Note: the PDK is modified. The flow below ran on ASAP7 with modified .lib files, in which the cells' delays, pin capacitances and power were randomly rescaled. The results are therefore not those of the original ASAP7. The other PDK files (.lef, .gds, wire RC) are unchanged.

--- src/rtl/trigger_sequencer_if.sv ---
// Command, control, sample and status signals of the trigger sequencer; master drives, slave is the sequencer.
// Everything is sampled on the sequencer clock; nothing here carries backpressure.
interface trigger_sequencer_if #(
  parameter int CHANNELS = 8
);
  logic                cmd_valid;
  logic [7:0]          cmd_command;
  logic [31:0]         cmd_param;
  logic                arm;
  logic                abort;
  logic                sample_valid;
  logic [CHANNELS-1:0] channels;
  logic                armed;
  logic                triggered;
  logic [1:0]          stage;

  modport master (
    output cmd_valid, cmd_command, cmd_param, arm, abort, sample_valid, channels,
    input  armed, triggered, stage
  );

  modport slave (
    input  cmd_valid, cmd_command, cmd_param, arm, abort, sample_valid, channels,
    output armed, triggered, stage
  );
endinterface

--- src/rtl/trigger_sequencer.sv ---
// 4-stage serial trigger: decodes 0xC0-0xCF setup commands, steps stages on sample_valid, pulses triggered.
// Edge terms are built only with TRIGGER_SEQUENCER_EDGE_EN; triggered lags the completing stage by 1 cycle; no backpressure.
module trigger_sequencer #(
  parameter int CHANNELS    = 8,
  parameter int STAGES      = 4,
  parameter int DELAY_WIDTH = 16
) (
  input logic                clock,
  input logic                reset_n,
  trigger_sequencer_if.slave bus
);

  typedef enum logic [1:0] {
    S_IDLE  = 2'd0,
    S_MATCH = 2'd1,
    S_DELAY = 2'd2,
    S_FIRED = 2'd3
  } state_e;

  state_e state_q, state_d;

  logic [STAGES-1:0][CHANNELS-1:0]    mask_q, mask_d;
  logic [STAGES-1:0][CHANNELS-1:0]    value_q, value_d;
  logic [STAGES-1:0][DELAY_WIDTH-1:0] delay_q, delay_d;
  logic [STAGES-1:0]                  start_q, start_d;
`ifdef TRIGGER_SEQUENCER_EDGE_EN
  logic [STAGES-1:0][CHANNELS-1:0]    edge_q, edge_d;
  logic [CHANNELS-1:0]                prev_q, prev_d;
  logic                               prev_valid_q, prev_valid_d;
`endif
  logic [1:0]                         stage_q, stage_d;
  logic [DELAY_WIDTH-1:0]             cnt_q, cnt_d;
  logic                               triggered_q, triggered_d;

  logic       cmd_reset;
  logic       cmd_cfg;
  logic [1:0] cmd_stage;
  logic       armed;
  logic       level_hit;
  logic       edge_hit;
  logic       stage_hit;
  logic       cnt_done;
  logic       unused_param_bits;

  // Only some parameter bits are meaningful; the rest are deliberately dropped.
  assign unused_param_bits = ^bus.cmd_param;

  assign cmd_reset = bus.cmd_valid && (bus.cmd_command == 8'h00);
  assign cmd_cfg   = bus.cmd_valid && (bus.cmd_command[7:4] == 4'hC) &&
                     ((state_q == S_IDLE) || (state_q == S_FIRED));
  assign cmd_stage = bus.cmd_command[3:2];
  assign armed     = (state_q == S_MATCH) || (state_q == S_DELAY);

  assign level_hit = ((bus.channels ^ value_q[stage_q]) & mask_q[stage_q]) == '0;
`ifdef TRIGGER_SEQUENCER_EDGE_EN
  // Without a previous sample only a stage with no edge requirement can match.
  assign edge_hit  = prev_valid_q ?
                     ((edge_q[stage_q] & (bus.channels ^ prev_q)) == edge_q[stage_q]) :
                     (edge_q[stage_q] == '0);
`else
  assign edge_hit  = 1'b1;
`endif
  assign stage_hit = level_hit && edge_hit;

  // A zero count completes at once; otherwise completion is the strobe that takes it to zero.
  assign cnt_done  = (cnt_q == '0) || (bus.sample_valid && (cnt_q == DELAY_WIDTH'(1)));

  always_comb begin
    state_d     = state_q;
    stage_d     = stage_q;
    cnt_d       = cnt_q;
    triggered_d = 1'b0;
    mask_d      = mask_q;
    value_d     = value_q;
    delay_d     = delay_q;
    start_d     = start_q;
`ifdef TRIGGER_SEQUENCER_EDGE_EN
    edge_d       = edge_q;
    prev_d       = prev_q;
    prev_valid_d = prev_valid_q;
    if (armed && bus.sample_valid) begin
      prev_d       = bus.channels;
      prev_valid_d = 1'b1;
    end
`endif

    case (state_q)
      S_IDLE, S_FIRED: begin
        if (bus.arm) begin
          state_d = S_MATCH;
          stage_d = 2'd0;
`ifdef TRIGGER_SEQUENCER_EDGE_EN
          prev_valid_d = 1'b0;
`endif
        end
      end
      S_MATCH: begin
        if (bus.sample_valid && stage_hit) begin
          state_d = S_DELAY;
          cnt_d   = delay_q[stage_q];
        end
      end
      S_DELAY: begin
        if (cnt_done) begin
          cnt_d = '0;
          if (start_q[stage_q] || (stage_q == 2'd3)) begin
            triggered_d = 1'b1;
            state_d     = S_FIRED;
          end else begin
            stage_d = stage_q + 2'd1;
            state_d = S_MATCH;
          end
        end else if (bus.sample_valid) begin
          cnt_d = cnt_q - DELAY_WIDTH'(1);
        end
      end
      default: state_d = S_IDLE;
    endcase

    if (cmd_cfg) begin
      case (bus.cmd_command[1:0])
        2'd0: mask_d[cmd_stage]  = bus.cmd_param[CHANNELS-1:0];
        2'd1: value_d[cmd_stage] = bus.cmd_param[CHANNELS-1:0];
        2'd2: begin
          delay_d[cmd_stage] = bus.cmd_param[DELAY_WIDTH-1:0];
          start_d[cmd_stage] = bus.cmd_param[27];
        end
`ifdef TRIGGER_SEQUENCER_EDGE_EN
        2'd3: edge_d[cmd_stage]  = bus.cmd_param[CHANNELS-1:0];
`endif
        default: ;
      endcase
    end

    // Abort and the reset command override any transition, including a pending trigger.
    if (bus.abort || cmd_reset) begin
      state_d     = S_IDLE;
      stage_d     = 2'd0;
      cnt_d       = '0;
      triggered_d = 1'b0;
    end

    if (cmd_reset) begin
      mask_d  = '0;
      value_d = '0;
      delay_d = '0;
      start_d = '0;
`ifdef TRIGGER_SEQUENCER_EDGE_EN
      edge_d  = '0;
`endif
    end
  end

  always_ff @(posedge clock or negedge reset_n) begin
    if (!reset_n) begin
      state_q     <= S_IDLE;
      stage_q     <= 2'd0;
      cnt_q       <= '0;
      triggered_q <= 1'b0;
      mask_q      <= '0;
      value_q     <= '0;
      delay_q     <= '0;
      start_q     <= '0;
`ifdef TRIGGER_SEQUENCER_EDGE_EN
      edge_q       <= '0;
      prev_q       <= '0;
      prev_valid_q <= 1'b0;
`endif
    end else begin
      state_q     <= state_d;
      stage_q     <= stage_d;
      cnt_q       <= cnt_d;
      triggered_q <= triggered_d;
      mask_q      <= mask_d;
      value_q     <= value_d;
      delay_q     <= delay_d;
      start_q     <= start_d;
`ifdef TRIGGER_SEQUENCER_EDGE_EN
      edge_q       <= edge_d;
      prev_q       <= prev_d;
      prev_valid_q <= prev_valid_d;
`endif
    end
  end

  assign bus.armed     = armed;
  assign bus.triggered = triggered_q;
  assign bus.stage     = stage_q;

endmodule

--- src/flat_wrapper.sv ---
// flat-port wrapper written by rule: the top's interface ports become plain ports
module trigger_sequencer_flat 
#(
  parameter int CHANNELS    = 8,
  parameter int STAGES      = 4,
  parameter int DELAY_WIDTH = 16
)
  (clock, reset_n, bus_cmd_valid, bus_cmd_command, bus_cmd_param, bus_arm, bus_abort, bus_sample_valid, bus_channels, bus_armed, bus_triggered, bus_stage);
  trigger_sequencer_if #(.CHANNELS(CHANNELS)) bus_i ();
  input logic clock;
  input logic reset_n;
  input wire logic [$bits(bus_i.cmd_valid)-1:0] bus_cmd_valid;
  input wire logic [$bits(bus_i.cmd_command)-1:0] bus_cmd_command;
  input wire logic [$bits(bus_i.cmd_param)-1:0] bus_cmd_param;
  input wire logic [$bits(bus_i.arm)-1:0] bus_arm;
  input wire logic [$bits(bus_i.abort)-1:0] bus_abort;
  input wire logic [$bits(bus_i.sample_valid)-1:0] bus_sample_valid;
  input wire logic [$bits(bus_i.channels)-1:0] bus_channels;
  output wire logic [$bits(bus_i.armed)-1:0] bus_armed;
  output wire logic [$bits(bus_i.triggered)-1:0] bus_triggered;
  output wire logic [$bits(bus_i.stage)-1:0] bus_stage;
  assign bus_i.cmd_valid = bus_cmd_valid;
  assign bus_i.cmd_command = bus_cmd_command;
  assign bus_i.cmd_param = bus_cmd_param;
  assign bus_i.arm = bus_arm;
  assign bus_i.abort = bus_abort;
  assign bus_i.sample_valid = bus_sample_valid;
  assign bus_i.channels = bus_channels;
  assign bus_armed = bus_i.armed;
  assign bus_triggered = bus_i.triggered;
  assign bus_stage = bus_i.stage;
  trigger_sequencer #(.CHANNELS(CHANNELS), .STAGES(STAGES), .DELAY_WIDTH(DELAY_WIDTH)) u_core (.clock(clock), .reset_n(reset_n), .bus(bus_i));
endmodule
--- config.mk ---
export PLATFORM = asap7
export DESIGN_NAME = trigger_sequencer_flat
export DESIGN_NICKNAME = d
export VERILOG_FILES = /design/src/rtl/trigger_sequencer_if.sv /design/src/rtl/trigger_sequencer.sv /design/src/flat_wrapper.sv
export SDC_FILE = /design/constraint.sdc
export NUM_CORES = 1
export LEC_CHECK = 0
export ABC_CLOCK_PERIOD_IN_PS = 470
export BUFFER_PORTS_ARGS = -buffer_cell BUFx2_ASAP7_75t_R
export CORE_ASPECT_RATIO = 1.4
export CORE_MARGIN = 2
export CORE_UTILIZATION = 39
export CORNER = WC
export DETAILED_ROUTE_END_ITERATION = 7
export PLACE_DENSITY = 0.67
export SKIP_LAST_GASP = 1
export SLEW_MARGIN = 0
export SYNTH_ARGS = -nofsm -noshare
export SYNTH_HDL_FRONTEND = slang
export SYNTH_SLANG_ARGS = --single-unit
export TNS_END_PERCENT = 5
export WC_NLDM_LIB_FILES = /design/modified/asap7sc7p5t_AO_RVT_SS_nldm_211120.lib /design/modified/asap7sc7p5t_INVBUF_RVT_SS_nldm_220122.lib /design/modified/asap7sc7p5t_OA_RVT_SS_nldm_211120.lib /design/modified/asap7sc7p5t_SIMPLE_RVT_SS_nldm_211120.lib /design/modified/asap7sc7p5t_SEQ_RVT_SS_nldm_220123.lib
--- constraint.sdc ---
# times in ps, capacitances in fF
create_clock -name clock -period 470 [get_ports clock]
set_clock_uncertainty 15 [all_clocks]
set_input_delay 70.5 -clock clock [delete_from_list [all_inputs] [get_ports clock]]
set_output_delay 70.5 -clock clock [all_outputs]
set_load 2 [all_outputs]
--- asap7_excerpts/config.mk ---
# Excerpt of asap7/config.mk
# The design's config.mk overrides what is set with ?=.
export DONT_USE_CELLS          = *x1p*_ASAP7* *xp*_ASAP7*
export DONT_USE_CELLS          += SDF* ICG*
export IO_PLACER_H             ?= M4
export IO_PLACER_V             ?= M5
export MIN_ROUTING_LAYER       ?= M2
export MIN_CLK_ROUTING_LAYER   ?= M4
export MAX_ROUTING_LAYER       ?= M7
--- asap7_excerpts/tech.lef ---
# Excerpt of asap7/lef/asap7_tech_1x_201209.lef
LAYER M1
  TYPE ROUTING ;
  DIRECTION VERTICAL ;
  PITCH 0.036 ;
  WIDTH 0.018 ;
END M1
LAYER M2
  TYPE ROUTING ;
  DIRECTION HORIZONTAL ;
  WIDTH 0.018 ;
  PITCH 0.045 0.036 ;
END M2
LAYER M3
  TYPE ROUTING ;
  DIRECTION VERTICAL ;
  PITCH 0.036 ;
  WIDTH 0.018 ;
END M3
LAYER M4
  TYPE ROUTING ;
  DIRECTION HORIZONTAL ;
  PITCH 0.048 ;
  WIDTH 0.024 ;
END M4
LAYER M5
  TYPE ROUTING ;
  DIRECTION VERTICAL ;
  PITCH 0.048 ;
  WIDTH 0.024 ;
END M5
LAYER M6
  TYPE ROUTING ;
  DIRECTION HORIZONTAL ;
  PITCH 0.064 ;
  WIDTH 0.032 ;
END M6
LAYER M7
  TYPE ROUTING ;
  DIRECTION VERTICAL ;
  PITCH 0.064 ;
  WIDTH 0.032 ;
  TYPE ROUTING ;
  DIRECTION VERTICAL ;
END M7
# Excerpt of asap7/lef/asap7sc7p5t_28_R_1x_220121a.lef
SITE asap7sc7p5t
  CLASS CORE ;
  SIZE 0.054 BY 0.270 ;
END asap7sc7p5t
--- asap7_excerpts/setRC.tcl ---
# Excerpt of asap7/setRC.tcl
# kohm/um and fF/um, for estimates until the routed wires are extracted.
set_layer_rc -layer M2 -resistance 4.62311E-02 -capacitance 1.84542E-01
set_layer_rc -layer M3 -resistance 3.63251E-02 -capacitance 1.53955E-01
set_layer_rc -layer M4 -resistance 2.03083E-02 -capacitance 1.89434E-01
set_layer_rc -layer M5 -resistance 1.93005E-02 -capacitance 1.71593E-01
set_layer_rc -layer M6 -resistance 1.18619E-02 -capacitance 1.76146E-01
set_layer_rc -layer M7 -resistance 1.25311E-02 -capacitance 1.47030E-01
set_wire_rc -signal -resistance 3.23151E-02 -capacitance 1.73323E-01
set_wire_rc -clock -resistance 5.13971E-02 -capacitance 1.44549E-01
--- asap7_excerpts/modified/cells.lib ---
/* modified .lib (not the original values) */
/* Excerpt of the modified library that the flow read. Cells: for some kinds of gate, the type with
   the most total area after synthesis of the first run. Some cells of the worst setup path after
   layout of the first run are included. Some of that path's arcs have their delay table, with only
   the index points near the path's slews and loads. Where several tables fit an arc's edges, the
   slowest sets its delay; tables that set no delay on this path are left out. The other tables are
   samples, cut to their first index points. All files have the units and conditions of the first.
   Other cells, attributes and tables are omitted. */
/* /design/modified/asap7sc7p5t_AO_RVT_SS_nldm_211120.lib (modified) */
library (asap7sc7p5t_AO_RVT_SS_nldm_211120) {
  delay_model : table_lookup;
  capacitive_load_unit (1,ff);
  leakage_power_unit : "1pW";
  time_unit : "1ps";
  voltage_unit : "1V";
  input_threshold_pct_fall : 50;
  input_threshold_pct_rise : 50;
  nom_voltage : 0.63;
  output_threshold_pct_fall : 50;
  output_threshold_pct_rise : 50;
  slew_lower_threshold_pct_fall : 10;
  slew_lower_threshold_pct_rise : 10;
  slew_upper_threshold_pct_fall : 90;
  slew_upper_threshold_pct_rise : 90;
  lu_table_template (delay_template_7x7_x1) {
    variable_1 : input_net_transition;
    variable_2 : total_output_net_capacitance;
  }
  power_lut_template (power_template_7x7_x1) {
    variable_1 : input_transition_time;
    variable_2 : total_output_net_capacitance;
  }
  cell (AO21x1_ASAP7_75t_R) {
    area : 0.08748;
    leakage_power () {
      value : 1164.77;
    }
    pin (Y) {
      direction : output;
      function : "(A1 * A2) + (B)";
      timing () {
        related_pin : "A1";
        timing_sense : positive_unate;
        timing_type : combinational;
        cell_rise (delay_template_7x7_x1) {
          index_1 ("5, 10");
          index_2 ("0.72, 1.44");
          values ( \
            "12.5105, 15.1727", \
            "13.1507, 15.8144" \
          );
        }
      }
      internal_power () {
        related_pin : "B";
        when : "(!A1 * !A2)";
        rise_power (power_template_7x7_x1) {
          index_1 ("5, 10, 20");
          index_2 ("0.72, 1.44, 2.88");
          values ( \
            "0.0594485, 0.0613987, 0.0628891", \
            "0.0577265, 0.0597522, 0.0613834", \
            "0.0545604, 0.0563527, 0.0583821" \
          );
        }
      }
    }
    pin (A1) {
      direction : input;
      capacitance : 0.601972;
      rise_capacitance : 0.601972;
      fall_capacitance : 0.59326;
    }
    pin (A2) {
      direction : input;
      capacitance : 0.618055;
      rise_capacitance : 0.617776;
      fall_capacitance : 0.618055;
    }
    pin (B) {
      direction : input;
      capacitance : 0.619095;
      rise_capacitance : 0.614649;
      fall_capacitance : 0.619095;
    }
  }
}
/* /design/modified/asap7sc7p5t_INVBUF_RVT_SS_nldm_220122.lib (modified) */
library (asap7sc7p5t_INVBUF_RVT_SS_nldm_211120) {
  lu_table_template (delay_template_7x7_x1) {
    variable_1 : input_net_transition;
    variable_2 : total_output_net_capacitance;
  }
  cell (BUFx2_ASAP7_75t_R) {
    area : 0.0729;
    leakage_power () {
      value : 2432.81;
    }
    pin (Y) {
      direction : output;
      function : "A";
    }
    pin (A) {
      direction : input;
      capacitance : 0.63819;
      rise_capacitance : 0.63819;
      fall_capacitance : 0.638033;
    }
  }
  cell (BUFx3_ASAP7_75t_R) {
    area : 0.08748;
    pin (Y) {
      direction : output;
      function : "A";
      timing () {
        related_pin : "A";
        timing_sense : positive_unate;
        timing_type : combinational;
        cell_rise (delay_template_7x7_x1) {
          index_1 ("10, 20, 40, 80");
          index_2 ("5.76, 11.52, 23.04");
          values ( \
            "17.2624, 23.7154, 36.3677", \
            "19.1617, 25.6125, 38.2662", \
            "22.5881, 29.0342, 41.705", \
            "27.7052, 34.2007, 46.8263" \
          );
        }
      }
    }
    pin (A) {
      direction : input;
      capacitance : 0.740511;
      rise_capacitance : 0.740447;
      fall_capacitance : 0.740511;
    }
  }
  cell (INVx1_ASAP7_75t_R) {
    area : 0.04374;
    leakage_power () {
      value : 594.013;
    }
    pin (Y) {
      direction : output;
      function : "!A";
      timing () {
        related_pin : "A";
        timing_sense : negative_unate;
        timing_type : combinational;
        cell_rise (delay_template_7x7_x1) {
          index_1 ("5, 10");
          index_2 ("0.72, 1.44, 2.88");
          values ( \
            "6.85586, 10.0901, 16.4763", \
            "8.0768, 11.3333, 17.7269" \
          );
        }
      }
    }
    pin (A) {
      direction : input;
      capacitance : 0.625067;
      rise_capacitance : 0.625067;
      fall_capacitance : 0.624361;
    }
  }
}
/* /design/modified/asap7sc7p5t_OA_RVT_SS_nldm_211120.lib (modified) */
library (asap7sc7p5t_OA_RVT_SS_nldm_211120) {
  lu_table_template (delay_template_7x7_x1) {
    variable_1 : input_net_transition;
    variable_2 : total_output_net_capacitance;
  }
  power_lut_template (power_template_7x7_x1) {
    variable_1 : input_transition_time;
    variable_2 : total_output_net_capacitance;
  }
  cell (OA211x2_ASAP7_75t_R) {
    area : 0.11664;
    pin (Y) {
      direction : output;
      function : "(A1 * B * C) + (A2 * B * C)";
      timing () {
        related_pin : "B";
        timing_sense : positive_unate;
        timing_type : combinational;
        when : "(A1 * A2 * C)";
        cell_fall (delay_template_7x7_x1) {
          index_1 ("10, 20");
          index_2 ("1.44, 2.88");
          values ( \
            "32.6213, 36.3565", \
            "34.5429, 38.2765" \
          );
        }
      }
    }
    pin (A1) {
      direction : input;
      capacitance : 0.457043;
      rise_capacitance : 0.454555;
      fall_capacitance : 0.457043;
    }
    pin (A2) {
      direction : input;
      capacitance : 0.486217;
      rise_capacitance : 0.486217;
      fall_capacitance : 0.485763;
    }
    pin (B) {
      direction : input;
      capacitance : 0.368591;
      rise_capacitance : 0.368591;
      fall_capacitance : 0.363534;
    }
    pin (C) {
      direction : input;
      capacitance : 0.378908;
      rise_capacitance : 0.378908;
      fall_capacitance : 0.371952;
    }
  }
  cell (OA21x2_ASAP7_75t_R) {
    area : 0.10206;
    leakage_power () {
      value : 3943.17;
    }
    pin (Y) {
      direction : output;
      function : "(A1 * B) + (A2 * B)";
      internal_power () {
        related_pin : "B";
        when : "(!A1 * A2)";
        rise_power (power_template_7x7_x1) {
          index_1 ("5, 10");
          index_2 ("1.44, 2.88");
          values ( \
            "0.0963578, 0.100591", \
            "0.0950096, 0.0990934" \
          );
        }
      }
    }
    pin (A1) {
      direction : input;
      capacitance : 0.518135;
      rise_capacitance : 0.513414;
      fall_capacitance : 0.518135;
    }
    pin (A2) {
      direction : input;
      capacitance : 0.548353;
      rise_capacitance : 0.548353;
      fall_capacitance : 0.547566;
    }
    pin (B) {
      direction : input;
      capacitance : 0.536924;
      rise_capacitance : 0.536924;
      fall_capacitance : 0.530802;
    }
  }
}
/* /design/modified/asap7sc7p5t_SIMPLE_RVT_SS_nldm_211120.lib (modified) */
library (asap7sc7p5t_SIMPLE_RVT_SS_nldm_211120) {
  lu_table_template (delay_template_7x7_x1) {
    variable_1 : input_net_transition;
    variable_2 : total_output_net_capacitance;
  }
  cell (AND3x1_ASAP7_75t_R) {
    area : 0.08748;
    leakage_power () {
      value : 1266.55;
    }
    pin (Y) {
      direction : output;
      function : "(A * B * C)";
      timing () {
        related_pin : "B";
        timing_sense : positive_unate;
        timing_type : combinational;
        cell_fall (delay_template_7x7_x1) {
          index_1 ("10, 20");
          index_2 ("0.72, 1.44");
          values ( \
            "15.4342, 18.1206", \
            "17.885, 20.577" \
          );
        }
      }
    }
    pin (A) {
      direction : input;
      capacitance : 0.652915;
      rise_capacitance : 0.650985;
      fall_capacitance : 0.652915;
    }
    pin (B) {
      direction : input;
      capacitance : 0.608248;
      rise_capacitance : 0.608248;
      fall_capacitance : 0.597361;
    }
    pin (C) {
      direction : input;
      capacitance : 0.607308;
      rise_capacitance : 0.607308;
      fall_capacitance : 0.594317;
    }
  }
  cell (NAND2x1_ASAP7_75t_R) {
    area : 0.08748;
    leakage_power () {
      value : 815.92;
    }
    pin (Y) {
      direction : output;
      function : "(!A) + (!B)";
      timing () {
        related_pin : "B";
        timing_sense : negative_unate;
        timing_type : combinational;
        cell_fall (delay_template_7x7_x1) {
          index_1 ("20, 40, 80, 160");
          index_2 ("0.72, 1.44, 2.88");
          values ( \
            "8.05486, 10.2195, 13.9669", \
            "10.3971, 13.3696, 18.0492", \
            "13.309, 17.3867, 23.8574", \
            "16.74, 22.4388, 31.3256" \
          );
        }
      }
    }
    pin (A) {
      direction : input;
      capacitance : 1.10063;
      rise_capacitance : 1.10063;
      fall_capacitance : 1.06198;
    }
    pin (B) {
      direction : input;
      capacitance : 1.10009;
      rise_capacitance : 1.09998;
      fall_capacitance : 1.10009;
    }
  }
  cell (NOR2x1_ASAP7_75t_R) {
    area : 0.08748;
    leakage_power () {
      value : 1176.7;
    }
    pin (Y) {
      direction : output;
      function : "(!A * !B)";
    }
    pin (A) {
      direction : input;
      capacitance : 1.14705;
      rise_capacitance : 1.11397;
      fall_capacitance : 1.14705;
    }
    pin (B) {
      direction : input;
      capacitance : 1.1659;
      rise_capacitance : 1.1659;
      fall_capacitance : 1.1638;
    }
  }
  cell (NOR2x2_ASAP7_75t_R) {
    area : 0.1458;
    pin (Y) {
      direction : output;
      function : "(!A * !B)";
      timing () {
        related_pin : "B";
        timing_sense : negative_unate;
        timing_type : combinational;
        cell_fall (delay_template_7x7_x1) {
          index_1 ("40, 80, 160");
          index_2 ("11.52, 23.04, 46.08");
          values ( \
            "33.7294, 53.4045, 92.4308", \
            "44.4256, 64.1024, 102.964", \
            "61.412, 85.7108, 125.101" \
          );
        }
      }
    }
    pin (A) {
      direction : input;
      capacitance : 2.20836;
      rise_capacitance : 2.14542;
      fall_capacitance : 2.20836;
    }
    pin (B) {
      direction : input;
      capacitance : 2.35121;
      rise_capacitance : 2.35121;
      fall_capacitance : 2.34813;
    }
  }
  cell (OR3x1_ASAP7_75t_R) {
    area : 0.08748;
    leakage_power () {
      value : 1742.52;
    }
    pin (Y) {
      direction : output;
      function : "(A) + (B) + (C)";
    }
    pin (A) {
      direction : input;
      capacitance : 0.455819;
      rise_capacitance : 0.455819;
      fall_capacitance : 0.455204;
    }
    pin (B) {
      direction : input;
      capacitance : 0.424049;
      rise_capacitance : 0.418576;
      fall_capacitance : 0.424049;
    }
    pin (C) {
      direction : input;
      capacitance : 0.424482;
      rise_capacitance : 0.417067;
      fall_capacitance : 0.424482;
    }
  }
  cell (OR5x1_ASAP7_75t_R) {
    area : 0.11664;
    pin (Y) {
      direction : output;
      function : "(A) + (B) + (C) + (D) + (E)";
      timing () {
        related_pin : "E";
        timing_sense : positive_unate;
        timing_type : combinational;
        cell_fall (delay_template_7x7_x1) {
          index_1 ("10, 20, 40");
          index_2 ("2.88, 5.76");
          values ( \
            "65.7693, 78.9429", \
            "67.1388, 80.3307", \
            "69.4085, 82.5842" \
          );
        }
      }
    }
    pin (A) {
      direction : input;
      capacitance : 0.400938;
      rise_capacitance : 0.400938;
      fall_capacitance : 0.39921;
    }
    pin (B) {
      direction : input;
      capacitance : 0.360833;
      rise_capacitance : 0.355657;
      fall_capacitance : 0.360833;
    }
    pin (C) {
      direction : input;
      capacitance : 0.359551;
      rise_capacitance : 0.352813;
      fall_capacitance : 0.359551;
    }
    pin (D) {
      direction : input;
      capacitance : 0.360613;
      rise_capacitance : 0.352677;
      fall_capacitance : 0.360613;
    }
    pin (E) {
      direction : input;
      capacitance : 0.391486;
      rise_capacitance : 0.382729;
      fall_capacitance : 0.391486;
    }
  }
  cell (TIEHIx1_ASAP7_75t_R) {
    area : 0.04374;
    leakage_power () {
      value : 1.32037;
    }
    pin (H) {
      direction : output;
      function : "1";
    }
  }
  cell (XNOR2x2_ASAP7_75t_R) {
    area : 0.16038;
    leakage_power () {
      value : 2820.77;
    }
    pin (Y) {
      direction : output;
      function : "(A * B) + (!A * !B)";
      timing () {
        related_pin : "A";
        timing_sense : positive_unate;
        timing_type : combinational;
        when : "B";
        cell_rise (delay_template_7x7_x1) {
          index_1 ("5, 10");
          index_2 ("1.44, 2.88");
          values ( \
            "29.9701, 35.5011", \
            "31.2139, 36.7468" \
          );
        }
      }
    }
    pin (A) {
      direction : input;
      capacitance : 0.793928;
      rise_capacitance : 0.793212;
      fall_capacitance : 0.793928;
    }
    pin (B) {
      direction : input;
      capacitance : 0.755736;
      rise_capacitance : 0.755736;
      fall_capacitance : 0.68081;
    }
  }
}
/* /design/modified/asap7sc7p5t_SEQ_RVT_SS_nldm_220123.lib (modified) */
library (asap7sc7p5t_SEQ_RVT_SS_nldm_220123) {
  lu_table_template (delay_template_7x7) {
    variable_1 : input_net_transition;
    variable_2 : total_output_net_capacitance;
  }
  power_lut_template (passive_power_template_7x1) {
    variable_1 : input_transition_time;
  }
  cell (DFFASRHQNx1_ASAP7_75t_R) {
    area : 0.37908;
    leakage_power () {
      value : 5686.23;
    }
    pin (QN) {
      direction : output;
      function : "IQN";
      timing () {
        related_pin : "CLK";
        timing_sense : non_unate;
        timing_type : rising_edge;
        cell_rise (delay_template_7x7) {
          index_1 ("10, 20, 40");
          index_2 ("1.44, 2.88");
          values ( \
            "60.633, 70.2028", \
            "63.2785, 72.8495", \
            "68.1931, 77.762" \
          );
        }
      }
    }
    pin (CLK) {
      direction : input;
      capacitance : 0.460021;
      rise_capacitance : 0.460021;
      fall_capacitance : 0.4594;
      internal_power () {
        when : "(!D * !RESETN * !SETN * !QN)";
        rise_power (passive_power_template_7x1) {
          index_1 ("5, 10");
          values ( \
            "0.218636, 0.217017" \
          );
        }
      }
    }
    pin (D) {
      direction : input;
      capacitance : 0.55948;
      rise_capacitance : 0.55948;
      fall_capacitance : 0.552995;
    }
    pin (RESETN) {
      direction : input;
      capacitance : 0.746267;
      rise_capacitance : 0.746267;
      fall_capacitance : 0.74313;
    }
    pin (SETN) {
      direction : input;
      capacitance : 1.08799;
      rise_capacitance : 1.08799;
      fall_capacitance : 1.08745;
    }
    ff (IQN,IQNN) {
      clear : "!SETN";
      clocked_on : "CLK";
      next_state : "!D";
      preset : "!RESETN";
    }
  }
}
(results with the modified .lib)
### Word level (Yosys, flattened, before mapping)

Cells that the tools add are included.

* word-level logic and storage cells: 116
* flip-flop bits (word level): 153
* input port bits: 54

* order comparisons: 3
* eq/ne operators: 13
* reduce and logical (&&, ||, !) cells: 29
* muxes and demuxes: 50
* add/sub/neg operators: 2
* bitwise operators: 2

Operators with widths (number)
* 32-bit two-way mux: 6
* 64-bit two-way mux: 3
* 16-bit two-way mux: 6
* 32-bit bitwise mux: 2
* 64-bit bitwise mux: 1
* 16-bit binary-select mux with 2-bit select: 1
* 8-bit binary-select mux with 2-bit select: 2
* 16-bit demux with 2-bit select: 1
* 16-bit one-hot mux with 2 select lines: 1
* 8-bit two-way mux: 3
* 2-bit two-way mux: 9
* 8-bit demux with 2-bit select: 1
* 16-bit by 1-bit equality test with 1-bit output, second input constant: 1
* 16-bit zero test: 1
* 8-bit zero test: 2
* 16-bit by 1-bit subtractor with 16-bit output, second input constant: 1
* 4-bit two-way mux: 3
* 8-bit bitwise AND: 1
* 2-bit equality test, second input constant: 4
* 2-bit nonzero test: 4
* 8-bit bitwise XOR: 1
* 1-bit logical AND: 6
* 2-bit by 3-bit < comparator with 1-bit output, second input constant: 2
* 1-bit two-way mux: 6
* 19 further kinds: 31

### Logic depth before layout (Yosys ltp)

Gate-level depths: netlist of the first run.

* depth after elaboration: 9
* gate-level depth with buffers: 12
* gate-level depth less buffers: 8

### Worst setup path before layout of the first run

OpenSTA, ideal clock, no wires.

* kind: register to register
* from: reg u_core.cnt_q[9]
* to: reg u_core.cnt_q[14]
* period minus slack after synthesis: 387.0 ps
* arrival: 348.9 ps
* stages on the path, launching flop included: 10
* buffers on the path: 1
* path slack: 83.0 ps
* data required time: 432.0 ps
* cells stage by stage: DFFASRHQNx1 AND4x1 AND4x1 AND4x2 NOR2x2 AO32x2 NOR2x1 BUFx2 OR3x1 OA21x2

* longest elaborated chain between the ends: 6
* elaborated cells between the ends (all ways): 11

RTL lines
* from (decl): RTL line trigger_sequencer.sv:32 `logic [DELAY_WIDTH-1:0] cnt_q, cnt_d;`
* from (signal assigned): RTL line trigger_sequencer.sv:172 `cnt_q <= cnt_d;`
* branches (longest 6 deep; another with 16-bit by 1-bit subtractor with 16-bit output)

Parallel ways; which one is timed is not known. The select of a mux whose other input is x is not followed.
A chain may end at the register's enable or synchronous reset.

### Worst setup path after layout of the first run

* from: reg u_core.stage_q[0] (netlist: u_core.bus.stage[0])
* to: reg u_core.cnt_q[15]

* longest elaborated chain between the ends: 8
* elaborated cells between the ends (all ways): 15

RTL lines
* from (decl): RTL line trigger_sequencer.sv:31 `logic [1:0] stage_q, stage_d;`
* from (signal assigned): RTL line trigger_sequencer.sv:171 `stage_q <= stage_d;`
* 8-bit binary-select mux with 2-bit select: RTL line trigger_sequencer.sv:54 `assign level_hit = ((bus.channels ^ value_q[stage_q]) & mask_q[stage_q]) == '0;`
* 8-bit two-way mux (not written as such): RTL line trigger_sequencer.sv:54
* 8-bit bitwise XOR: RTL line trigger_sequencer.sv:54
* 8-bit bitwise AND: RTL line trigger_sequencer.sv:54
* 8-bit zero test: RTL line trigger_sequencer.sv:54
* 1-bit logical AND: RTL line trigger_sequencer.sv:98 `if (bus.sample_valid && stage_hit) begin`
* 3-bit inequality test (no source line)
* 3-bit AND reduction (no source line)

Parallel ways exist; a longest one is shown, timed or not. The select of a mux whose other input is x is not followed.

### Cells and area after synthesis of the first run, for the excerpt's cell types

Cells by type
* DFFASRHQNx1: number 152, total area 57.620 um^2
* AO21x1: number 118, total area 10.323 um^2
* OA21x2: number 71, total area 7.246 um^2
* NOR2x1: number 72, total area 6.299 um^2
* NAND2x1: number 53, total area 4.636 um^2
* INVx1: number 103, total area 4.505 um^2
* BUFx2: number 60, total area 4.374 um^2
* OA211x2: number 37, total area 4.316 um^2
* AND3x1: number 36, total area 3.149 um^2
* XNOR2x2: number 11, total area 1.764 um^2
* OR3x1: number 15, total area 1.312 um^2
* BUFx3: number 4, total area 0.350 um^2
* NOR2x2: number 2, total area 0.292 um^2
* OR5x1: number 1, total area 0.117 um^2
* TIEHIx1: number 1, total area 0.044 um^2
* other types (27): number 168, total area 19.960 um^2
* all cells: number 904, total area 126.307 um^2

### Cell delays on the worst setup path of the routed design of the first run

With extracted wires. A load is pins plus wire; the timer also models wire resistance, so a delay can differ from the table's value at that load.

* kind: register to register
* clock arrival at the launching flip-flop: 63.8 ps

Arc by arc
* DFFASRHQNx1: pins CLK->QN, edge in and out rise->rise, input wire delay 0.0 ps, slew at the input 11.8 ps, load capacitance 2.36 fF, cell delay 67.2 ps, output arrival 130.9 ps
* BUFx3: pins A->Y, edge in and out rise->rise, input wire delay 0.1 ps, slew at the input 39.5 ps, load capacitance 21.66 fF, cell delay 34.8 ps, output arrival 165.9 ps
* NAND2x1: pins B->Y, edge in and out rise->fall, input wire delay 9.5 ps, slew at the input 67.5 ps, load capacitance 0.54 fF, cell delay 11.4 ps, output arrival 186.9 ps
* OA211x2: pins B->Y, edge in and out fall->fall, input wire delay 0.1 ps, slew at the input 12.8 ps, load capacitance 2.34 fF, cell delay 35.3 ps, output arrival 222.2 ps
* AND3x1: pins B->Y, edge in and out fall->fall, input wire delay 0.7 ps, slew at the input 17.9 ps, load capacitance 0.50 fF, cell delay 16.5 ps, output arrival 239.4 ps
* OR4x1: pins C->Y, edge in and out fall->fall, input wire delay 0.0 ps, slew at the input 6.9 ps, load capacitance 0.59 fF, cell delay 40.2 ps, output arrival 279.6 ps
* OR5x1: pins E->Y, edge in and out fall->fall, input wire delay 0.1 ps, slew at the input 15.0 ps, load capacitance 3.90 fF, cell delay 70.8 ps, output arrival 350.5 ps
* NOR3x2: pins B->Y, edge in and out fall->rise, input wire delay 0.6 ps, slew at the input 44.9 ps, load capacitance 11.22 fF, cell delay 40.0 ps, output arrival 391.1 ps
* NOR2x2: pins B->Y, edge in and out rise->fall, input wire delay 2.3 ps, slew at the input 68.3 ps, load capacitance 13.79 fF, cell delay 44.5 ps, output arrival 437.9 ps
* OAI22x1: pins B2->Y, edge in and out fall->rise, input wire delay 1.5 ps, slew at the input 61.1 ps, load capacitance 0.75 fF, cell delay 19.4 ps, output arrival 458.8 ps

* arrival: 458.9 ps
* data required time: 491.9 ps
* path slack: 33.0 ps

(results with the modified .lib)
==> flow_summary.yaml, run 1 <==
logic_synthesis:
  ys_ff_latch: 152
  syn_area_um2: 126
  syn_area_per_cell_um2: 0.140
  synth_top_area_cell: "DFFASRHQNx1"
  synthDistinctLibCells: 42
  async_flop_share_pct: 100
  synth_top_area_share_pct: 45.6
  yosysWarningCount: 1
  synthFlopType: "DFFASRHQNx1"
  synth-seq-area-share_pct: 45.6
  synth.area.top_cells: "DFFASRHQNx1 (46%), AO21x1 (8.2%), OA21x2 (5.7%), NOR2x1 (5.0%), AO32x1 (4.9%)"
  netlist_instances: 904
global_routing:
  grt_use_m4_pct: 1.70
  grt_pass1_vias: 8193
  grt_max_degree: 88
  grt.overflow.total: 0
  use_m2_pct: 16.2
  use_m3_pct: 15.8
  grtUsageTotal_pct: 7.27
  busiest_layer: "M2"
  grt_first_pass_wirelength_um: 4550
sta:
  period_share_pct: 93.0
  drv_slew: 0
  tns_ps: 0
  tightestPinTransition_ps: 233
  setup_violations: 0
  period_needed_ps: 437
  rsz0062_at_grt: "no"
  finalHoldViolCount: 0
  max_freq_mhz: 2290
  max_slew_margin_pct: 27.1
power_and_ir_drop:
  ir_drop_uv: 3240
  combPwrFrac_pct: 36.8
  clkPwrFrac_pct: 29.8
  p_switching_mw: 0.397
  powerDensity_nw_per_um2: 7510
  swShare_pct: 37.0
  power.share.sequential_pct: 33.4
  p_int_mw: 0.675
  p_leak_nw: 1730
clocking:
  cts_sinks: 152
  clockRootBuffer: "BUFx4"
  cts_resized: 0
  clock_latency_ps: 66
  post-cts-setup-buffer-count: 0
  h-tree-depth: 4
  cts_inserted_buffers: 17
  clk_path_buf_depth: 2
  cts_tree: "done"
  hold_buffers: 0
  clk_pin_slew_worst_paths_ps: 12
setup_path:
  critPathRequiredTime_ps: 492
  cp_top_family: "simple AND/OR/NAND/NOR gates"
  cp.arrival_ps: 459
  end_kind: "flop"
  startpoint_type: "flop"
  cpPeakStageDelay_ps: 71
  worstSetupPathType: "flop to flop"
  cp_num_buf_inv: 1
  crit_chain: "BUFx3 -> NAND2x1 -> OA211x2 -> AND3x1 -> OR4x1 -> OR5x1 -> NOR3x2 -> NOR2x2 -> OAI22x1"
  rrSetupSlack_ps: 33
  cp_slowest_cell: "OR5x1"
  crit_fanout: 24
route:
  drc_errors: 0
  avgViaCountPerCell: 7.42
  drtIter0Drc: 291
  wl_m4_um: 280
  ant_nets: 0
  vias: 9187
  routedWlPerCell_um: 2.38
  drt-total-wl_um: 2950
  wl_m2_um: 1050
  wl_m3_um: 1570
  drtPass1Iterations: 4
die:
  row_count: 78
  start_util_pct: 39.7
  core-area_um2: 318
  die_h_um: 25.3
  chipWidth_um: 19.2
  die_area_um2: 486
  io_pins: 58
finish:
  final_util_pct: 44.9
  seq_area_um2: 57.6
  final_cell_mix: "DFFASRHQNx1 (152), TIEHIx1 (152), AO21x1 (118), INVx1 (103), NOR2x1 (72)"
  nets: 1123
  num-fill-cells: 1587
  syn_to_final_growth_pct: 13.1
  diodes: 0
  multi_input_area_um2: 58.5
  drive_gt1_share_pct: 23.8
hold_path:
  hold_class: "input port to async pin"
place:
  gp_congestion: 0.564
  port_buffers: 42
  dp_hpwl_um: 1980
run:
  cap_violations: 0
run_status:
  outcome: "complete, no violations"
## metal layers
layer | vias to the layer above | part of all wire (%)
M7 | - | 0
M5 | 0 | 1.5
M4 | 31 | 9.5
M1 | 3323 | -
M2 | 5229 | 36
M3 | 604 | 53
M6 | 0 | 0
## Yosys cell counts (all sizes together), types with 2 or more instances
cell type and n:
DFFASRHQN 152, AO21 118, INV 103, NOR2 74, OA21 71, BUF 70
AO32 54, NAND2 53, OA211 37, OAI21 37, AND3 36, AND2 24
OR3 15, AND4 12, XNOR2 12, OAI22 7, OR2 5, AOI22 4
AO22 3, AOI21 3, OR4 3, AND5 2, AO221 2, AOI211 2
## power groups by stage
| stage | clock [mW] | sequential (mW) | combinational, mW |
|---|---|---|---|
| after floorplan | 0 | 0.357 | 0.349 |
| after global placement | 0 | 0.361 | 0.390 |
| after detailed placement | 0 | 0.361 | 0.392 |
| after CTS | 0.322 | 0.358 | 0.393 |
| after global routing | 0.332 | 0.361 | 0.413 |
| final | 0.320 | 0.358 | 0.395 |
## registers in the layout, indices dropped and copies added, names as in the netlist
signal and cells:
u_core.bus.stage 2, u_core.bus.triggered 1, u_core.cnt_q 16, u_core.delay_q 64, u_core.mask_q 32, u_core.start_q 3, u_core.state_q 2, u_core.value_q 32
## metrics by stage
step | hold WS (ps) | std cells | total power, mW | setup slack, ps | area, um2
after floorplan | 35.4 | 1055 | 0.706 | 83.0 | 133
after global placement | 40.0 | 1206 | 0.750 | 42.1 | 137
after detailed placement | 40.5 | 1206 | 0.753 | 40.4 | 137
after CTS | 8.29 | 1238 | 1.07 | 36.3 | 143
after global routing | 6.86 | 1238 | 1.11 | 24.7 | 143
final | 9.62 | 1238 | 1.07 | 33.0 | 143
## final cells by class
class / instances / area share [%]
clock buffers: 22 / 3.32
tie cells: 152 / 4.65
well taps: 156 / 3.18
repair buffers: 65 / 3.57
multi-input cells: 578 / 40.9
inverters: 103 / 3.15
clock inverters: 10 / 0.908
flip-flops and latches: 152 / 40.3
## final timing paths
path	from	end	cells past startpoint
worst max-delay path	u_core.bus.stage[0]	u_core.cnt_q[15]	9
min in group clock	bus_cmd_param[9]	u_core.delay_q[41]	2
worst min register to register	u_core.cnt_q[15]	u_core.cnt_q[15]	1
max in group asynchronous	reset_n	u_core.cnt_q[13]	2
worst max register to register	u_core.bus.stage[0]	u_core.cnt_q[15]	9
worst min-delay path	reset_n	u_core.mask_q[17]	1
## cells by family after synthesis
kind of cell	after synthesis	share of synthesized area (%)
AND/OR/NAND/NOR	226	16.3
other	1	0.0346
AO/OA/AOI/OAI	340	28.4
flip-flops	152	45.6
XOR/XNOR	12	1.54
buffers and inverters	173	8.07
Note: power is estimated with default switching activity, not from simulation.
==> inputs of run 2 (changes only) <==
--- a/config.mk
+++ b/config.mk
@@ -11,10 +11,9 @@
 export CORE_MARGIN = 2
 export CORE_UTILIZATION = 39
 export CORNER = WC
+export CTS_BUF_LIST = BUFx4_ASAP7_75t_R BUFx8_ASAP7_75t_R
 export DETAILED_ROUTE_END_ITERATION = 7
 export PLACE_DENSITY = 0.67
-export SKIP_LAST_GASP = 1
-export SLEW_MARGIN = 0
 export SYNTH_ARGS = -nofsm -noshare
 export SYNTH_HDL_FRONTEND = slang
 export SYNTH_SLANG_ARGS = --single-unit
(results with the modified .lib)
==> run 2 against run 1 <==
  * Global-route usage about the same
  * Final cell count unchanged
  * Non-clock buffer count unchanged
  * Critical path type unchanged
==> flow_summary.yaml, run 2 (synthesis results as in run 1) <==
place:
  port_buffers: 42
  dp_hpwl_um: 1980
  gp_congestion: 0.564
route:
  drtIter0Drc: 295
  ant_nets: 0
  wl_m2_um: 1050
  drc_errors: 0
  drtPass1Iterations: 4
  wl_m4_um: 279
  routedWlPerCell_um: 2.38
  avgViaCountPerCell: 7.48
  drt-total-wl_um: 2950
  vias: 9265
  wl_m3_um: 1570
finish:
  top_regs: "u_core.delay_q (64), u_core.mask_q (32), u_core.value_q (32)"
  largest_register_ffs: 64
  diodes: 0
  final_cell_mix: "DFFASRHQNx1 (152), TIEHIx1 (152), AO21x1 (118), INVx1 (103), NOR2x1 (72)"
  nets: 1123
  syn_to_final_growth_pct: 12.2
  num-fill-cells: 1594
  regMostFlops: "u_core.delay_q"
  drive_gt1_share_pct: 23.8
setup_path:
  r2r_cells: 9
  end_kind: "flop"
  crit_chain: "BUFx3 -> NAND2x1 -> OA211x2 -> AND3x1 -> OR4x1 -> OR5x1 -> NOR3x2 -> NOR2x2 -> OAI22x1"
  crit_fanout: 24
  worstSetupPathType: "flop to flop"
  cp.arrival_ps: 457
  cp_num_cells: 9
  crit_start: "u_core.bus.stage[0]"
  cp_top_family: "simple AND/OR/NAND/NOR gates"
  cpPeakStageDelay_ps: 71
  startpoint_type: "flop"
  critPathRequiredTime_ps: 488
  cp_slowest_cell: "OR5x1"
  cp_num_buf_inv: 1
  reg2reg_from: "u_core.bus.stage[0]"
die:
  io_pins: 58
  die_h_um: 25.3
  row_count: 78
  start_util_pct: 39.7
  chipWidth_um: 19.2
  core-area_um2: 318
  die_area_um2: 486
global_routing:
  grt.overflow.total: 0
  grt_first_pass_wirelength_um: 4550
  grt_max_degree: 88
  grt_pass1_vias: 8183
  grtUsageTotal_pct: 7.28
sta:
  rsz0062_at_grt: "no"
  tns_ps: 0
  max_slew_margin_pct: 29.6
  max_freq_mhz: 2280
  drv_slew: 0
  whs_ps: 14.6
  finalHoldViolCount: 0
  period_needed_ps: 439
  setup_violations: 0
  tightestPinTransition_ps: 225
  period_share_pct: 93.3
clocking:
  clock_latency_ps: 62
  cts_resized: 0
  clk_path_buf_depth: 2
  h-tree-depth: 4
  clk_pin_slew_worst_paths_ps: 14
  clockRootBuffer: "BUFx4"
  cts_inserted_buffers: 17
  cts_tree: "done"
  cts_sinks: 152
  post-cts-setup-buffer-count: 0
  hold_buffers: 0
run_status:
  outcome: "complete, no violations"
power_and_ir_drop:
  ir_drop_uv: 2920
  powerDensity_nw_per_um2: 7090
  p_leak_nw: 1690
run:
  cap_violations: 0
hold_path:
  hold_class: "input port to async pin"
[run 2: changes by cell type in the layout (fill, tap and decap cells not counted), sizes merged]
cell,previous run,this run
INV,111,114
BUF,87,84
[run 2: per-stage QoR]
step / total power, mW / std cells / utilization [%] / worst slack, ps / instance area, um2
finish: 1.00 / 1238 / 44.5 / 31.4 / 142
global route: 1.04 / 1238 / 44.5 / 25.2 / 142
detailed placement: 0.753 / 1206 / 43.0 / 40.4 / 137
global placement: 0.750 / 1206 / 43.0 / 42.1 / 137
floorplan: 0.706 / 1055 / - / 83.0 / 133
CTS: 1.00 / 1238 / 44.5 / 37.2 / 142
[run 2: worst reg2reg max path, stage by stage, from the launching register on]
cell,delay (ps)
DFFASRHQNx1,67
BUFx3,34
NAND2x1,22
OA211x2,36
AND3x1,17
OR4x1,40
OR5x1,72
NOR3x2,41
NOR2x2,45
OAI22x1,23
[run 2: metal layers]
| layer | global-route usage [%] | up-vias | part of all wire, % |
|---|---|---|---|
| M7 | 0 | - | 0 |
| M6 | 0 | 0 | 0 |
| M5 | 1.48 | 0 | 1.7 |
| M4 | 1.72 | 42 | 9.5 |
| M3 | 15.8 | 616 | 53 |
| M2 | 16.2 | 5284 | 36 |
| M1 | - | 3323 | - |
[run 2: path summary, 6_finish.rpt]
check | endpoint | slack (ps)
max | u_core.cnt_q[15] | 31
min | u_core.mask_q[17] | 15
max reg2reg | u_core.cnt_q[15] | 31
min reg2reg | u_core.cnt_q[15] | 40
max in group asynchronous | u_core.cnt_q[12] | 288
min in group clock | u_core.delay_q[45] | 15
[run 2: area by class of cell]
type	count	area (um2)	share of cell area, %
multi-input combinational	578	58.5	41.3
tie	152	6.65	4.69
clock buffer	19	3.25	2.29
sequential	152	57.6	40.7
timing repair buffer	65	5.10	3.60
inverter	103	4.51	3.18
tap	156	4.55	3.21
clock inverter	13	1.56	1.10
[run 2: where the power goes]
part | internal, mW | total, mW | switching [mW]
combinational | 0.174 | 0.395 | 0.220
sequential | 0.314 | 0.358 | 0.0438
clock | 0.123 | 0.251 | 0.128
==> inputs of run 3 (changes only) <==
--- a/config.mk
+++ b/config.mk
@@ -9,11 +9,13 @@
 export BUFFER_PORTS_ARGS = -buffer_cell BUFx2_ASAP7_75t_R
 export CORE_ASPECT_RATIO = 1.4
 export CORE_MARGIN = 2
-export CORE_UTILIZATION = 39
+export CORE_UTILIZATION = 35
 export CORNER = WC
 export CTS_BUF_LIST = BUFx4_ASAP7_75t_R BUFx8_ASAP7_75t_R
 export DETAILED_ROUTE_END_ITERATION = 7
-export PLACE_DENSITY = 0.67
+export HOLD_SLACK_MARGIN = 12.0
+export PLACE_DENSITY = 0.63
+export REMOVE_ABC_BUFFERS = 1
 export SYNTH_ARGS = -nofsm -noshare
 export SYNTH_HDL_FRONTEND = slang
 export SYNTH_SLANG_ARGS = --single-unit
(results with the modified .lib)
==> run 3 against run 2 <==
  * Final area increased by 0.15%
  * Worst hold slack improved by 13 ps
  * Total power decreased by 0.16%
  * Clock-buffer cell count increased by 3
  * Sequential share of layout area decreased by 0.063 points
  * Fmax decreased by 1.5%
  * Routed wire length increased by 0.41%
  * Flip-flop and latch count unchanged
  * Global-route usage decreased by 0.56 points
  * Largest cell class unchanged
==> flow_summary.yaml, run 3 (synthesis results as in run 1) <==
run_status:
  outcome: "complete, no violations"
route:
  drtIter0Drc: 334
  vias: 9044
  routedWlPerCell_um: 2.36
  ant_nets: 0
  avgViaCountPerCell: 7.23
  drt-total-wl_um: 2960
  drc_errors: 0
  drtPass1Iterations: 4
clocking:
  post-cts-setup-buffer-count: 0
  cts_inserted_buffers: 17
  cts_sinks: 152
  clock_latency_ps: 48
  clockRootBuffer: "BUFx8"
  clk_pin_slew_worst_paths_ps: 13
  cts_resized: 0
  clk_path_buf_depth: 2
  hold_buffers: 0
  cts_tree: "done"
  h-tree-depth: 4
finish:
  regMostFlops: "u_core.delay_q"
  nets: 1128
  top_regs: "u_core.delay_q (64), u_core.mask_q (32), u_core.value_q (32)"
  largest_register_ffs: 64
  diodes: 0
  drive_gt1_share_pct: 23.9
  syn_to_final_growth_pct: 12.4
  seq_area_um2: 57.6
  final_cell_mix: "DFFASRHQNx1 (152), TIEHIx1 (152), AO21x1 (118), INVx1 (105), NOR2x1 (72)"
  final_util_pct: 40.1
  num-fill-cells: 1807
  multi_input_area_um2: 58.5
sta:
  max_freq_mhz: 2250
  period_share_pct: 94.7
  setup_violations: 0
  period_needed_ps: 445
  drv_slew: 0
  finalHoldViolCount: 0
  max_slew_margin_pct: 36.3
  rsz0062_at_grt: "no"
  tightestPinTransition_ps: 204
  tns_ps: 0
  setup_ws_ps: 24.8
global_routing:
  grt_pass1_vias: 8044
  grt_first_pass_wirelength_um: 4540
  grt.overflow.total: 0
  grt_max_degree: 67
  grtUsageTotal_pct: 6.73
power_and_ir_drop:
  ir_drop_uv: 2830
  powerDensity_nw_per_um2: 7070
  finalPower_mw: 1.00
  p_leak_nw: 1710
die:
  row_count: 82
  core-area_um2: 354
  die_area_um2: 531
  io_pins: 58
  die_h_um: 26.5
  start_util_pct: 35.7
  chipWidth_um: 20.1
hold_path:
  hold_class: "input port to flop"
  holdPathStages: 2
place:
  gp_congestion: 0.562
  place_ws_ps: 34.8
  port_buffers: 42
  dp_hpwl_um: 2030
run:
  cap_violations: 0
setup_path:
  cp_num_cells: 10
  r2r_cells: 10
  crit_fanout: 34
  cp_top_family: "simple AND/OR/NAND/NOR gates"
  cp.arrival_ps: 454
  cpPeakStageDelay_ps: 75
  end_kind: "flop"
  worstSetupPathType: "flop to flop"
  cp_num_buf_inv: 2
  critPathRequiredTime_ps: 479
  crit_chain: "BUFx5 -> NAND2x1 -> OA211x2 -> AND3x1 -> OR4x1 -> OR5x1 -> NOR3x2 -> BUFx2 -> OR3x1 -> OA21x2"
  cp_slowest_cell: "OR5x1"
  startpoint_type: "flop"
[run 3: final cells by class]
| cell class | instances | share of cell area (%) |
|---|---|---|
| tie cells | 152 | 4.69 |
| repair buffers | 70 | 3.83 |
| inverters | 103 | 3.17 |
| well taps | 164 | 3.37 |
| clock inverters | 10 | 0.432 |
| clock buffers | 22 | 2.71 |
| flip-flops and latches | 152 | 40.6 |
| multi-input cells | 578 | 41.2 |
[run 3: path summary, 6_finish.rpt]
check,from,to,slack (ps)
worst max-delay path,u_core.bus.stage[0],u_core.cnt_q[9],25
worst min register to register,u_core.cnt_q[15],u_core.cnt_q[15],40
min in group asynchronous,reset_n,u_core.delay_q[42],29
worst max register to register,u_core.bus.stage[0],u_core.cnt_q[9],25
worst min-delay path,bus_cmd_param[27],u_core.start_q[2],28
max in group asynchronous,reset_n,u_core.value_q[17],289
[run 3: per-stage QoR]
stage / instances / cell area [um2] / hold slack, ps
after floorplan: 985 / 127 / 35.4
after global placement: 1219 / 137 / 39.5
after detailed placement: 1219 / 137 / 40.6
after CTS: 1251 / 142 / 25.6
after global routing: 1251 / 142 / 25.1
final: 1251 / 142 / 27.9
[run 3: routing by layer]
metal  vias up  GRT usage [%]  wire length, um
M3         464           14.9             1620
M2        5191           14.0             1040
M4          53           1.65              217
M1        3332              -                -
M5           2           1.84               83
M6           2              0                0
M7           -              0                0
[run 3: power by group]
group / total [mW] / switching [mW] / internal [mW]
clock: 0.254 / 0.116 / 0.138
combinational: 0.391 / 0.217 / 0.172
sequential: 0.358 / 0.0432 / 0.314
total: 1.00 / 0.376 / 0.625
